==> src/rtl/instruction_fetch.sv <==
// rtl/instruction_fetch.sv - fetch stage: PC register, imem addressing, 2-bit BHT branch prediction
module instruction_fetch #(
    parameter logic [31:0] RESET_PC    = 32'h00000000,
    parameter int          BHT_ENTRIES = 16
) (
    input  logic        clk,
    input  logic        resetn,
    input  logic        stall,
    input  logic        redirect_valid,
    input  logic [31:0] redirect_pc,
    input  logic        update_valid,
    input  logic [31:0] update_pc,
    input  logic        update_taken,
    output logic [31:0] imem_addr,
    input  logic [31:0] imem_rdata,
    output logic [31:0] pc_out,
    output logic [31:0] instruction_out,
    output logic        branch_or_not,
    output logic [31:0] calculated_branch_address
);
    localparam int          IDX_W     = $clog2(BHT_ENTRIES);
    localparam logic [6:0]  OP_JAL    = 7'b1101111;
    localparam logic [6:0]  OP_BRANCH = 7'b1100011;
    localparam logic [31:0] NOP       = 32'h00000013;

    logic [31:0]      pc;
    logic [1:0]       bht [BHT_ENTRIES];
    logic [IDX_W-1:0] rd_idx;
    logic [IDX_W-1:0] wr_idx;
    logic [31:0]      pc_plus4;
    logic [31:0]      j_imm;
    logic [31:0]      b_imm;
    logic             pred_taken;
    logic [31:0]      pred_target;
    logic [31:0]      next_pc;
    logic             unused_update_bits;

    assign rd_idx    = pc[IDX_W+1:2];
    assign wr_idx    = update_pc[IDX_W+1:2];
    assign pc_plus4  = pc + 32'd4;
    assign imem_addr = pc;
    assign pc_out    = pc;
    assign j_imm = {{11{imem_rdata[31]}}, imem_rdata[31], imem_rdata[19:12],
                    imem_rdata[20], imem_rdata[30:21], 1'b0};
    assign b_imm = {{19{imem_rdata[31]}}, imem_rdata[31], imem_rdata[7],
                    imem_rdata[30:25], imem_rdata[11:8], 1'b0};
    assign unused_update_bits = ^{update_pc[31:IDX_W+2], update_pc[1:0]};

    always_comb begin
        pred_taken  = 1'b0;
        pred_target = pc_plus4;
        if (imem_rdata[6:0] == OP_JAL) begin
            pred_taken  = 1'b1;
            pred_target = pc + j_imm;
        end else if (imem_rdata[6:0] == OP_BRANCH && bht[rd_idx][1]) begin
            pred_taken  = 1'b1;
            pred_target = pc + b_imm;
        end
    end

    // A flush replaces whatever was fetched with a NOP and points downstream at the fix-up PC.
    always_comb begin
        instruction_out           = imem_rdata;
        branch_or_not             = pred_taken;
        calculated_branch_address = pred_target;
        if (redirect_valid) begin
            instruction_out           = NOP;
            branch_or_not             = 1'b0;
            calculated_branch_address = redirect_pc;
        end
    end

    always_comb begin
        next_pc = pc_plus4;
        if (redirect_valid)
            next_pc = redirect_pc;
        else if (stall)
            next_pc = pc;
        else if (pred_taken)
            next_pc = pred_target;
    end

    // Training is independent of stall/redirect; a same-cycle read sees the old counter.
    always_ff @(posedge clk or negedge resetn) begin
        if (!resetn) begin
            pc <= RESET_PC;
            for (int i = 0; i < BHT_ENTRIES; i++)
                bht[i] <= 2'b01;
        end else begin
            pc <= next_pc;
            if (update_valid) begin
                if (update_taken && bht[wr_idx] != 2'b11)
                    bht[wr_idx] <= bht[wr_idx] + 2'b01;
                else if (!update_taken && bht[wr_idx] != 2'b00)
                    bht[wr_idx] <= bht[wr_idx] - 2'b01;
            end
        end
    end
endmodule

==> config.mk <==
export PLATFORM = asap7
export DESIGN_NAME = instruction_fetch
export DESIGN_NICKNAME = d
export VERILOG_FILES = /design/src/rtl/instruction_fetch.sv
export SDC_FILE = /design/constraint.sdc
export NUM_CORES = 1
export LEC_CHECK = 0
export ABC_AREA = 1
export BUFFER_PORTS_ARGS = -buffer_cell BUFx2_ASAP7_75t_R
export CORE_ASPECT_RATIO = 0.5
export CORE_MARGIN = 2
export CORE_UTILIZATION = 25
export CORNER = TC
export DETAILED_ROUTE_END_ITERATION = 12
export PLACE_DENSITY = 0.56
export SETUP_SLACK_MARGIN = 20.0
export SYNTH_ARGS = -nofsm -noshare
export SYNTH_HDL_FRONTEND = slang
export SYNTH_SLANG_ARGS = --single-unit
==> constraint.sdc <==
# times in ps, capacitances in fF
create_clock -name clk -period 1171 [get_ports clk]
set_input_delay 117.1 -clock clk [delete_from_list [all_inputs] [get_ports clk]]
set_output_delay 117.1 -clock clk [all_outputs]
set_load 2 [all_outputs]
==> results of run 1 <==
worst min-delay path by stage:
stage          slack (ps)  cells past startpoint      end  startpoint
3_3_place_gp           65                      3   bht[0]      bht[0]
5_1_grt                67                      3  bht[28]     bht[28]
2_1_floorplan          63                      3  bht[12]     bht[12]
3_5_place_dp           65                      3  bht[28]     bht[28]
6_report               64                      3  bht[28]     bht[28]
4_1_cts                65                      3  bht[28]     bht[28]
Yosys cell counts, drive strengths merged:
master     number
AO21           70
AND5            1
OR2             7
OA22            1
TIEHI           1
FA              2
INV           300
NAND2         159
AOI22           2
XOR2           73
AND2           63
OA21           41
AND3           17
AND4           10
NAND3          13
BUF           126
NOR2          228
AOI211          1
NOR3            8
OR3             9
XNOR2          31
OAI22           5
AOI21         145
AO22            7
OAI21         206
OR4             1
DFFASRHQN      64
per-stage QoR:
| step | hold WS (ps) | cell area [sq um] | power [W] | utilization, % |
|---|---|---|---|---|
| after floorplan | 63.0 | 169 | 0.000342 | - |
| after global placement | 65.3 | 179 | 0.000383 | 27.7 |
| after detailed placement | 65.2 | 179 | 0.000385 | 27.7 |
| after CTS | 64.9 | 181 | 0.000450 | 28.0 |
| after global routing | 66.8 | 181 | 0.000466 | 28.0 |
| final | 64.1 | 181 | 0.000446 | 28.0 |
cell families after synthesis:
| kind of cell | count (synthesis) |
|---|---|
| AND/OR/NAND/NOR | 516 |
| AO/OA/AOI/OAI | 478 |
| buffers and inverters | 426 |
| XOR/XNOR | 104 |
| flip-flops | 64 |
| adder cells (fa/ha/maj) | 2 |
| other | 1 |
area by class of cell:
type                    instances  area [sq um]  area share, %
inverters                     300          13.4           7.36
clock inverters                 4         0.335          0.185
flip-flops and latches         64          24.3           13.4
multi-input cells            1100           118           65.3
well taps                     166          4.84           2.67
tie cells                      64          2.80           1.54
clock buffers                  11          1.95           1.08
repair buffers                209          15.4           8.49
layer usage:
metal  vias up  global-route usage, %
M1        5159                      -
M3         661                   14.5
M5           0                   2.45
M2        7399                   12.9
M7           -                      0
M6           0                      0
M4         235                   1.50
critical path, stage by stage (launching register included):
cell	delay [ps]
DFFASRHQNx1	111
INVx1	105
NAND2x1	19
AO21x1	28
AOI21x1	16
INVx1	21
AOI21x1	18
OAI21x1	13
BUFx3	37
INVx1	105
NOR2x1	34
AOI21x1	21
OAI21x1	16
AOI21x1	23
INVx1	13
BUFx2	23
flip-flops by register name (all words and copies together) (netlist names):
register	cells
bht	32
imem_addr	32
power by group through the flow:
stage	clock network [W]	registers, W	logic (W)
floorplan	0	0.0000837	0.000258
global placement	0	0.0000949	0.000289
detailed placement	0	0.0000951	0.000290
CTS	0.0000657	0.0000937	0.000290
global route	0.0000682	0.0000950	0.000303
finish	0.0000635	0.0000937	0.000289
layout by cell type, fill, tap and decap left out, types with 2 or more instances in the layout:
cell type,instances
AND2x2,62
AND3x1,17
AND4x1,10
AO21x1,70
AO22x1,7
AOI21x1,145
AOI22x1,2
BUFx2,202
BUFx3,6
BUFx8,10
DFFASRHQNx1,64
FAx1,2
INVx1,287
INVx2,11
INVx3,3
INVx4,2
NAND2x1,147
NAND2x2,12
NAND3x1,12
NOR2x1,226
NOR2x2,2
NOR3x1,8
OA21x2,41
OAI21x1,206
OAI22x1,5
OR2x2,7
OR3x1,9
TIEHIx1,64
XNOR2x2,31
XOR2x2,72
==> results.sh, run 1 <==
export IMPL_start_util_pct=25.6
export IMPL_wl_m3_um=2550
export IMPL_netlist_instances=1591
export IMPL_fillers=3243
export IMPL_synth_area_per_cell_sq_um=0.104
export IMPL_ys_types=41
export IMPL_hpwlAfterDp_um=4020
export IMPL_cts_hold_buf=0
export IMPL_dp_slack_ps=431
export IMPL_wl_m2_um=1710
export IMPL_rr_startpoint="imem_addr[2]"
export IMPL_fmax_mhz=1250
export IMPL_grt_pass1_wl_um=7180
export IMPL_p_int_w=0.000222
export IMPL_power_leakage_nw=125
export IMPL_cp_required_ps=1054
export IMPL_p_comb_share_pct=64.7
export IMPL_gr_usage_all_layers_pct=6.51
export IMPL_switching_share_pct=50.2
export IMPL_critPathCapture="calculated_branch_address[31]"
export IMPL_run_status="complete, no violations"
export IMPL_seq_area_frac_synth_pct=14.6
export IMPL_yosysWarningCount=1
export IMPL_avgViaCountPerCell=7.01
export IMPL_drt_pass1_iterations=4
export IMPL_timing_rr_end="imem_addr[31]"
export IMPL_p_clk_share_pct=14.2
export IMPL_tritoncts="done"
export IMPL_synth_comb_area_leader="compound AO/OA/AOI/OAI gates"
export IMPL_cts_resized=0
export IMPL_hp_class="flip-flop to flip-flop"
export IMPL_powerDensity_nw_per_um2=2460
export IMPL_gp_congestion=0.595
export IMPL_peakVddDrop_mv=0.748
export IMPL_instances_no_fill=1918
export IMPL_io_pins=231
export IMPL_yosysTopAreaCell="DFFASRHQNx1"
export IMPL_die_area_sq_um=899
export IMPL_final_hold_violation_count=0
export IMPL_power_frac_seq_pct=21.0
export IMPL_relSlewSlack_pct=21.3
export IMPL_wl_m4_um=296
export IMPL_netlist_area_leader_share_pct=14.6
export IMPL_drive_gt1_share_pct=26.7
export IMPL_end_kind="output pin"
export IMPL_h_tree_depth=3
export IMPL_reg2reg_slack_ps=552
export IMPL_ys_ff_latch=64
export IMPL_clockRootBuffer="BUFx8"
export IMPL_cts_setup_buffers=0
export IMPL_crit_arrival_ps=681
export IMPL_tns_ps=0
export IMPL_top_layer="M5"
export IMPL_numPortBuffers=202
export IMPL_dp_cells=1903
export IMPL_setup_ws_ps=373
export IMPL_post_route_period_util_pct=68.1
export IMPL_grt_pass1_vias=12500
export IMPL_cap_violations=0
export IMPL_die_h_um=22.2
export IMPL_cts_buffer_depth=2
export IMPL_clk_pin_slew_ps=16
export IMPL_cp_startpoint="imem_addr[2]"
export IMPL_antenna_cells=0
export IMPL_drc=0
export IMPL_ant_nets=0
export IMPL_syn_to_final_growth_pct=9.27
export IMPL_grt_ovfl_total=0
export IMPL_start_kind="flip-flop"
export IMPL_min_period_ps=798
export IMPL_synth_area_top_cells="DFFASRHQNx1 (15%), OAI21x1 (14%), NOR2x1 (12%), AOI21x1 (10%), NAND2x1 (7.7%)"
export IMPL_crit_type="flip-flop to output pin"
export IMPL_synthAdderAreaFrac_pct=0.246
export IMPL_numCtsBuffers=9
export IMPL_grt_max_degree=62
export IMPL_rsz0062_at_grt="false"
export IMPL_final_max_slew_viol_count=0
export IMPL_final_nets=1852
export IMPL_fin_skew_ps=4.24
export IMPL_fp_row_count=66
export IMPL_post_drt_wl_per_cell_um=2.54
export IMPL_cts_sinks=64
export IMPL_vias=13500
export IMPL_crit_fanout=20
export IMPL_clock_latency_ps=58
export IMPL_synth_compound_area_share_pct=32.2
export IMPL_drtIter0Drc=134
export IMPL_synth_xor_area_share_pct=10.1
export IMPL_ff2ff_path_depth=13
export IMPL_synthSimpleGateAreaFrac_pct=28.8
export IMPL_die_w_um=40.4
export IMPL_synth_area_sq_um=166
export IMPL_worst_slew_pin_slew_ps=252
export IMPL_p_sw_w=0.000224
export IMPL_drt_wl_total_um=4880
export IMPL_coreArea_sq_um=648
export IMPL_setup_viol=0
Power figures use the tool's default switching activity.
==> run 2: changes to the inputs <==
- ABC_AREA: 1 -> 0
- PLACE_DENSITY: 0.56 -> 0.57
- clock period: 1171 -> 760 ps (I/O delays scaled with it)
==> run 2 against run 1 <==
Non-clock buffer count increased by 1. First-iteration DRC count increased by 82%. Combinational power increased by 5%. Wire length decreased by 8.8%. Die area decreased by 14%. Largest power group unchanged. Clock power increased by 49%.
==> results.sh, run 2 <==
export IMPL_run_status="complete, no violations"
export IMPL_tritoncts="done"
export IMPL_slowest_stage="DFFASRHQNx1"
export IMPL_start_kind="flip-flop"
export IMPL_gp_congestion=0.575
export IMPL_tns_ps=0
export IMPL_cts_hold_buf=0
export IMPL_crit_type="flip-flop to output pin"
export IMPL_powerDensity_nw_per_um2=3550
export IMPL_rr_startpoint="imem_addr[2]"
export IMPL_clockRootBuffer="BUFx8"
export IMPL_slowest_delay_ps=104
export IMPL_numCtsBuffers=9
export IMPL_numPortBuffers=202
export IMPL_final_hold_violation_count=0
export IMPL_p_sw_w=0.000232
export IMPL_cp_depth=11
export IMPL_hold_depth=3
export IMPL_seq_area_frac_synth_pct=17.5
export IMPL_coreArea_sq_um=547
export IMPL_synth_area_per_cell_sq_um=0.114
export IMPL_clock_latency_ps=59
export IMPL_synth_area_sq_um=138
export IMPL_synth_main_ff_cell="DFFASRHQNx1"
export IMPL_p_int_w=0.000311
export IMPL_cts_buffer_depth=2
export IMPL_syn_to_final_growth_pct=10.5
export IMPL_grt_use_m3_pct=14.8
export IMPL_drt_wl_total_um=4450
export IMPL_async_flop_share_pct=100
export IMPL_die_h_um=20.6
export IMPL_yosysTopAreaCell="DFFASRHQNx1"
export IMPL_yosysMostFrequentCell="BUFx2"
export IMPL_h_tree_depth=3
export IMPL_grt_pass1_vias=11000
export IMPL_drtIter0Drc=244
export IMPL_die_w_um=37.3
export IMPL_switching_share_pct=42.7
export IMPL_crit_fanout=14
export IMPL_vias=12300
export IMPL_rsz0062_at_grt="false"
export IMPL_ys_types=43
export IMPL_peakVddDrop_mv=1.11
export IMPL_wl_m4_um=314
export IMPL_synthTopCellsByCount="BUFx2 (143), AO21x1 (121), AND2x2 (109), INVx1 (86), XNOR2x2 (65)"
export IMPL_gr_usage_all_layers_pct=6.69
export IMPL_clk_pin_slew_ps=19
export IMPL_globalRoutem2Util_pct=13.3
export IMPL_ant_nets=0
export IMPL_avgViaCountPerCell=8.11
export IMPL_worst_slew_pin_slew_ps=224
export IMPL_drive_gt1_share_pct=44.5
export IMPL_grt_pass1_wl_um=6470
export IMPL_cap_violations=0
export IMPL_regArea_sq_um=24.3
export IMPL_netlist_area_leader_share_pct=17.5
export IMPL_drt_pass1_iterations=4
export IMPL_use_m4_pct=1.53
export IMPL_final_max_slew_viol_count=0
export IMPL_cp_startpoint="imem_addr[2]"
export IMPL_drc=0
export IMPL_cp_num_buf_inv=3
export IMPL_yosysWarningCount=1
export IMPL_hold_start="redirect_pc[31]"
export IMPL_worstPathCellList="INVx1, OA211x2, OR3x1, AO21x1, OA211x2, INVx1, OA31x2, XNOR2x2, AO21x1, OA21x2, BUFx2"
export IMPL_die_area_sq_um=769
export IMPL_fillers=2645
export IMPL_cts_sinks=64
export IMPL_power_leakage_nw=113
export IMPL_final_util_pct=28.0
export IMPL_cts_setup_buffers=0
export IMPL_synth_area_top_cells="DFFASRHQNx1 (18%), AO21x1 (7.6%), BUFx2 (7.5%), XNOR2x2 (7.5%), AND2x2 (6.9%)"
export IMPL_critPathTopFamily="compound AO/OA/AOI/OAI gates"
export IMPL_fin_skew_ps=4.20
export IMPL_netlist_instances=1214
export IMPL_final_cell_mix="BUFx2 (202), AO21x1 (121), AND2x2 (109), INVx1 (85), XNOR2x2 (65)"
export IMPL_cts_resized=0
export IMPL_cp_required_ps=684
export IMPL_hp_class="primary input to flip-flop"
export IMPL_busiest_layer="M3"
export IMPL_grt_ovfl_total=0
export IMPL_relSlewSlack_pct=30.1
export IMPL_post_route_period_util_pct=91.5
export IMPL_ff2ff_path_depth=11
export IMPL_post_drt_wl_per_cell_um=2.95
export IMPL_hpwlAfterDp_um=3420
export IMPL_fmax_mhz=1440
export IMPL_multi_input_area_sq_um=99.7
export IMPL_final_nets=1457
export IMPL_fp_row_count=61
export IMPL_p_clk_share_pct=17.4
export IMPL_min_period_ps=695
export IMPL_p_comb_share_pct=55.7
export IMPL_setup_viol=0
export IMPL_wl_m2_um=1530
export IMPL_antenna_cells=0
export IMPL_io_pins=231
export IMPL_crit_arrival_ps=619
export IMPL_wl_m3_um=2320
export IMPL_start_util_pct=25.3
export IMPL_final_common_cell="BUFx2"
export IMPL_grt_max_degree=67
export IMPL_ys_ff_latch=64
export IMPL_power_frac_seq_pct=26.8
export IMPL_end_kind="output pin"
## run 2: cell count changes in the layout (fill, tap and decap cells not counted), moves of 38 or more
cell,before,now
OR2x2,7,45
AO21x1,70,121
OR3x1,9,51
OAI21x1,206,26
INVx1,287,85
XOR2x2,72,24
NOR2x1,226,32
AOI21x1,145,34
NAND2x1,147,62
AND4x1,10,54
OA211x2,0,48
AND2x2,62,109
## run 2: final cells by class
type	instances	share of cell area, %
clock inverter	7	0.572
clock buffer	9	1.03
tap	153	2.92
inverter	86	2.47
multi-input combinational	918	65.2
timing repair buffer	210	10.2
tie	64	1.83
sequential	64	15.9
## run 2: stage by stage
step | cell area [sq um] | worst slack (ps) | cells | hold slack, ps | total power, W
global placement | 151 | 127 | 1495 | 57.3 | 0.000450
floorplan | 141 | 212 | 1277 | 49.3 | 0.000402
global route | 153 | 40.6 | 1511 | 36.3 | 0.000564
detailed placement | 151 | 126 | 1495 | 57.9 | 0.000451
CTS | 153 | 59.6 | 1511 | 36.1 | 0.000546
finish | 153 | 64.6 | 1511 | 39.3 | 0.000544
## run 2: logic make-up (layout without fill, tap and decap cells)
group                    count (synthesis)  in the layout  synth area share (%)
AO/OA/AOI/OAI                          375            375                  30.8
AND/OR/NAND/NOR                        442            442                  29.7
XOR/XNOR                                89             89                  10.3
buffers and inverters                  231            312                  10.4
flip-flops                              64             64                  17.5
adder cells (fa/ha/maj)                 12             12                  1.24
other                                    1             64                0.0316
## run 2: power by group through the flow
stage	Clock [W]	Combinational, W	Sequential, W
finish	0.0000948	0.000303	0.000146
global placement	0	0.000303	0.000148
detailed placement	0	0.000303	0.000148
floorplan	0	0.000269	0.000133
global route	0.0000994	0.000317	0.000148
CTS	0.0000958	0.000304	0.000146
## run 2: tightest hold or removal path: cells and delay by family
kind,cells,cell delay [ps]
AOI/OAI and AO/OA,2,20
buffers and inverters,1,17
## run 2: layer usage
layer / vias up / part of all wire (%)
M1: 4491 / -
M2: 6707 / 34
M3: 787 / 52
M4: 265 / 7.1
M5: 2 / 6.4
M6: 0 / 0
M7: - / 0
## run 2: path summary, 6_finish.rpt
| kind | end | slack (ps) |
|---|---|---|
| worst max-delay path | calculated_branch_address[15] | 65 |
| worst min-delay path | imem_addr[31] | 39 |
| worst max register to register | imem_addr[19] | 204 |
| worst min register to register | bht[20] | 57 |
| max in group asynchronous | bht[0] | 561 |
| min in group asynchronous | imem_addr[8] | 52 |
==> run 3: changes to the inputs <==
- CELL_PAD_IN_SITES_DETAIL_PLACEMENT: unset -> 0
- CELL_PAD_IN_SITES_GLOBAL_PLACEMENT: unset -> 2
- PLACE_DENSITY: 0.57 -> 0.76
==> run 3 against run 2 <==
Clock skew is 0.99 ps higher. Via count is 0.75% higher. Clock power is 2% higher. Die area stayed put. Largest cell class unchanged. Design area hardly changed. Global-route usage is 0.26 points higher. Maximum frequency is 0.40% lower. First-iteration DRC count is 20% lower. Register-to-register slack hardly changed. Worst setup slack worse by 2.8 ps. Total power is 0.68% higher. Utilization hardly changed.
==> results.sh, run 3 (synthesis results as in run 2) <==
export IMPL_holdWs_ps=40.5
export IMPL_post_drt_wl_per_cell_um=3.06
export IMPL_hp_class="primary input to flip-flop"
export IMPL_clockRootBuffer="BUFx8"
export IMPL_setup_viol=0
export IMPL_tns_ps=0
export IMPL_final_common_cell="BUFx2"
export IMPL_grt_ovfl_total=0
export IMPL_crit_type="flip-flop to output pin"
export IMPL_final_hold_violation_count=0
export IMPL_reg2reg_slack_ps=205
export IMPL_cts_hold_buf=0
export IMPL_numCtsBuffers=9
export IMPL_fillers=2762
export IMPL_clk_pin_slew_ps=18
export IMPL_gr_usage_all_layers_pct=6.95
export IMPL_end_kind="output pin"
export IMPL_io_pins=231
export IMPL_cts_buffer_depth=2
export IMPL_h_tree_depth=3
export IMPL_place_area_sq_um=151
export IMPL_final_max_slew_viol_count=0
export IMPL_worst_slew_pin_slew_ps=224
export IMPL_p_clk_share_pct=17.7
export IMPL_cap_violations=0
export IMPL_cp_required_ps=684
export IMPL_clock_latency_ps=59
export IMPL_final_nets=1459
export IMPL_tritoncts="done"
export IMPL_final_cell_mix="BUFx2 (202), AO21x1 (121), AND2x2 (109), INVx1 (85), XNOR2x2 (65)"
export IMPL_relSlewSlack_pct=30.1
export IMPL_slowest_stage="DFFASRHQNx1"
export IMPL_p_comb_share_pct=55.9
export IMPL_power_frac_seq_pct=26.4
export IMPL_drc=0
export IMPL_coreArea_sq_um=547
export IMPL_ant_nets=0
export IMPL_crit_arrival_ps=622
export IMPL_gp_congestion=0.580
export IMPL_final_util_pct=28.0
export IMPL_hpwlAfterDp_um=3520
export IMPL_start_kind="flip-flop"
export IMPL_fp_row_count=61
export IMPL_post_route_period_util_pct=91.9
export IMPL_powerDensity_nw_per_um2=3570
export IMPL_drive_gt1_share_pct=44.6
export IMPL_drt_pass1_iterations=4
export IMPL_run_status="complete, no violations"
export IMPL_crit_fanout=14
export IMPL_start_util_pct=25.3
export IMPL_power_leakage_nw=113
export IMPL_avgViaCountPerCell=8.16
export IMPL_die_w_um=37.3
export IMPL_peakVddDrop_mv=1.07
export IMPL_instances_no_fill=1513
export IMPL_switching_share_pct=43.0
export IMPL_antenna_cells=0
export IMPL_min_period_ps=698
export IMPL_fmax_mhz=1430
export IMPL_vias=12300
export IMPL_grt_pass1_wl_um=6680
export IMPL_worstPathCellList="INVx1, OA211x2, OR3x1, AO21x1, OA211x2, INVx1, OA31x2, XNOR2x2, AO21x1, OA21x2, BUFx2"
export IMPL_rsz0062_at_grt="false"
export IMPL_die_area_sq_um=769
export IMPL_grt_max_degree=67
export IMPL_p_int_w=0.000312
export IMPL_slowest_delay_ps=103
export IMPL_dp_cells=1497
export IMPL_drt_wl_total_um=4640
export IMPL_final_area_sq_um=153
export IMPL_grt_pass1_vias=10900
export IMPL_drtIter0Drc=194
export IMPL_cts_sinks=64
export IMPL_syn_to_final_growth_pct=10.6
export IMPL_p_sw_w=0.000235
export IMPL_cts_resized=0
export IMPL_numPortBuffers=202
export IMPL_cts_setup_buffers=0
export IMPL_fin_skew_ps=5.19
export IMPL_die_h_um=20.6
[run 3: changes by cell type in the layout (fill, tap and decap cells not counted)]
cell / delta
INVx6: +1
BUFx3: +3
BUFx6f: -1
INVx5: -2
INVx4: +1
[run 3: power groups by stage]
stage | combinational (W) | sequential (W) | clock [W]
after floorplan | 0.000269 | 0.000133 | 0
after global placement | 0.000307 | 0.000146 | 0
after detailed placement | 0.000307 | 0.000147 | 0
after CTS | 0.000308 | 0.000144 | 0.0000986
after global routing | 0.000321 | 0.000146 | 0.000102
final | 0.000306 | 0.000144 | 0.0000968
[run 3: area by class of cell]
class                           instances  area, sq um  area share [%]
Clock buffer                            9         1.57            1.03
Clock inverter                          7        0.875           0.571
Inverter                               86         3.78            2.47
Multi-Input combinational cell        918         99.7            65.1
Sequential cell                        64         24.3            15.8
Tap cell                              153         4.46            2.91
Tie cell                               64         2.80            1.83
Timing Repair Buffer                  212         15.7            10.2
[run 3: routing by layer]
metal  share of wire [%]  routed length, um  vias to the layer above  track usage, %
M5                   5.4                249                        0            2.33
M3                    51               2380                      700            15.2
M7                     0                  0                        -               0
M4                   6.4                295                      238            1.61
M6                     0                  0                        0               0
M1                     -                  -                     4495               -
M2                    37               1710                     6911            14.5
[run 3: metrics by stage]
step                      setup slack (ps)  power (W)
after floorplan                        212   0.000402
after global placement                 126   0.000453
after detailed placement               128   0.000454
after CTS                             60.6   0.000551
after global routing                  40.6   0.000569
final                                 61.8   0.000547
[run 3: path summary, 6_finish.rpt]
kind | startpoint | end | cells after the start
hold reg to reg | bht[20] | bht[20] | 1
setup reg to reg | imem_addr[2] | imem_addr[19] | 11
hold / removal | redirect_pc[18] | imem_addr[18] | 3
setup / recovery | imem_addr[2] | calculated_branch_address[15] | 11
max in group asynchronous | resetn | bht[18] | 2
min in group asynchronous | resetn | imem_addr[8] | 1
[run 3: critical path, delay by kind of cell (launching register included)]
family | cells | cell delay [ps]
AOI/OAI and AO/OA | 6 | 234
xor gates and xnor gates | 1 | 36
buffers and inverters | 3 | 155
DFF | 1 | 103
and+or+nand+nor | 1 | 30
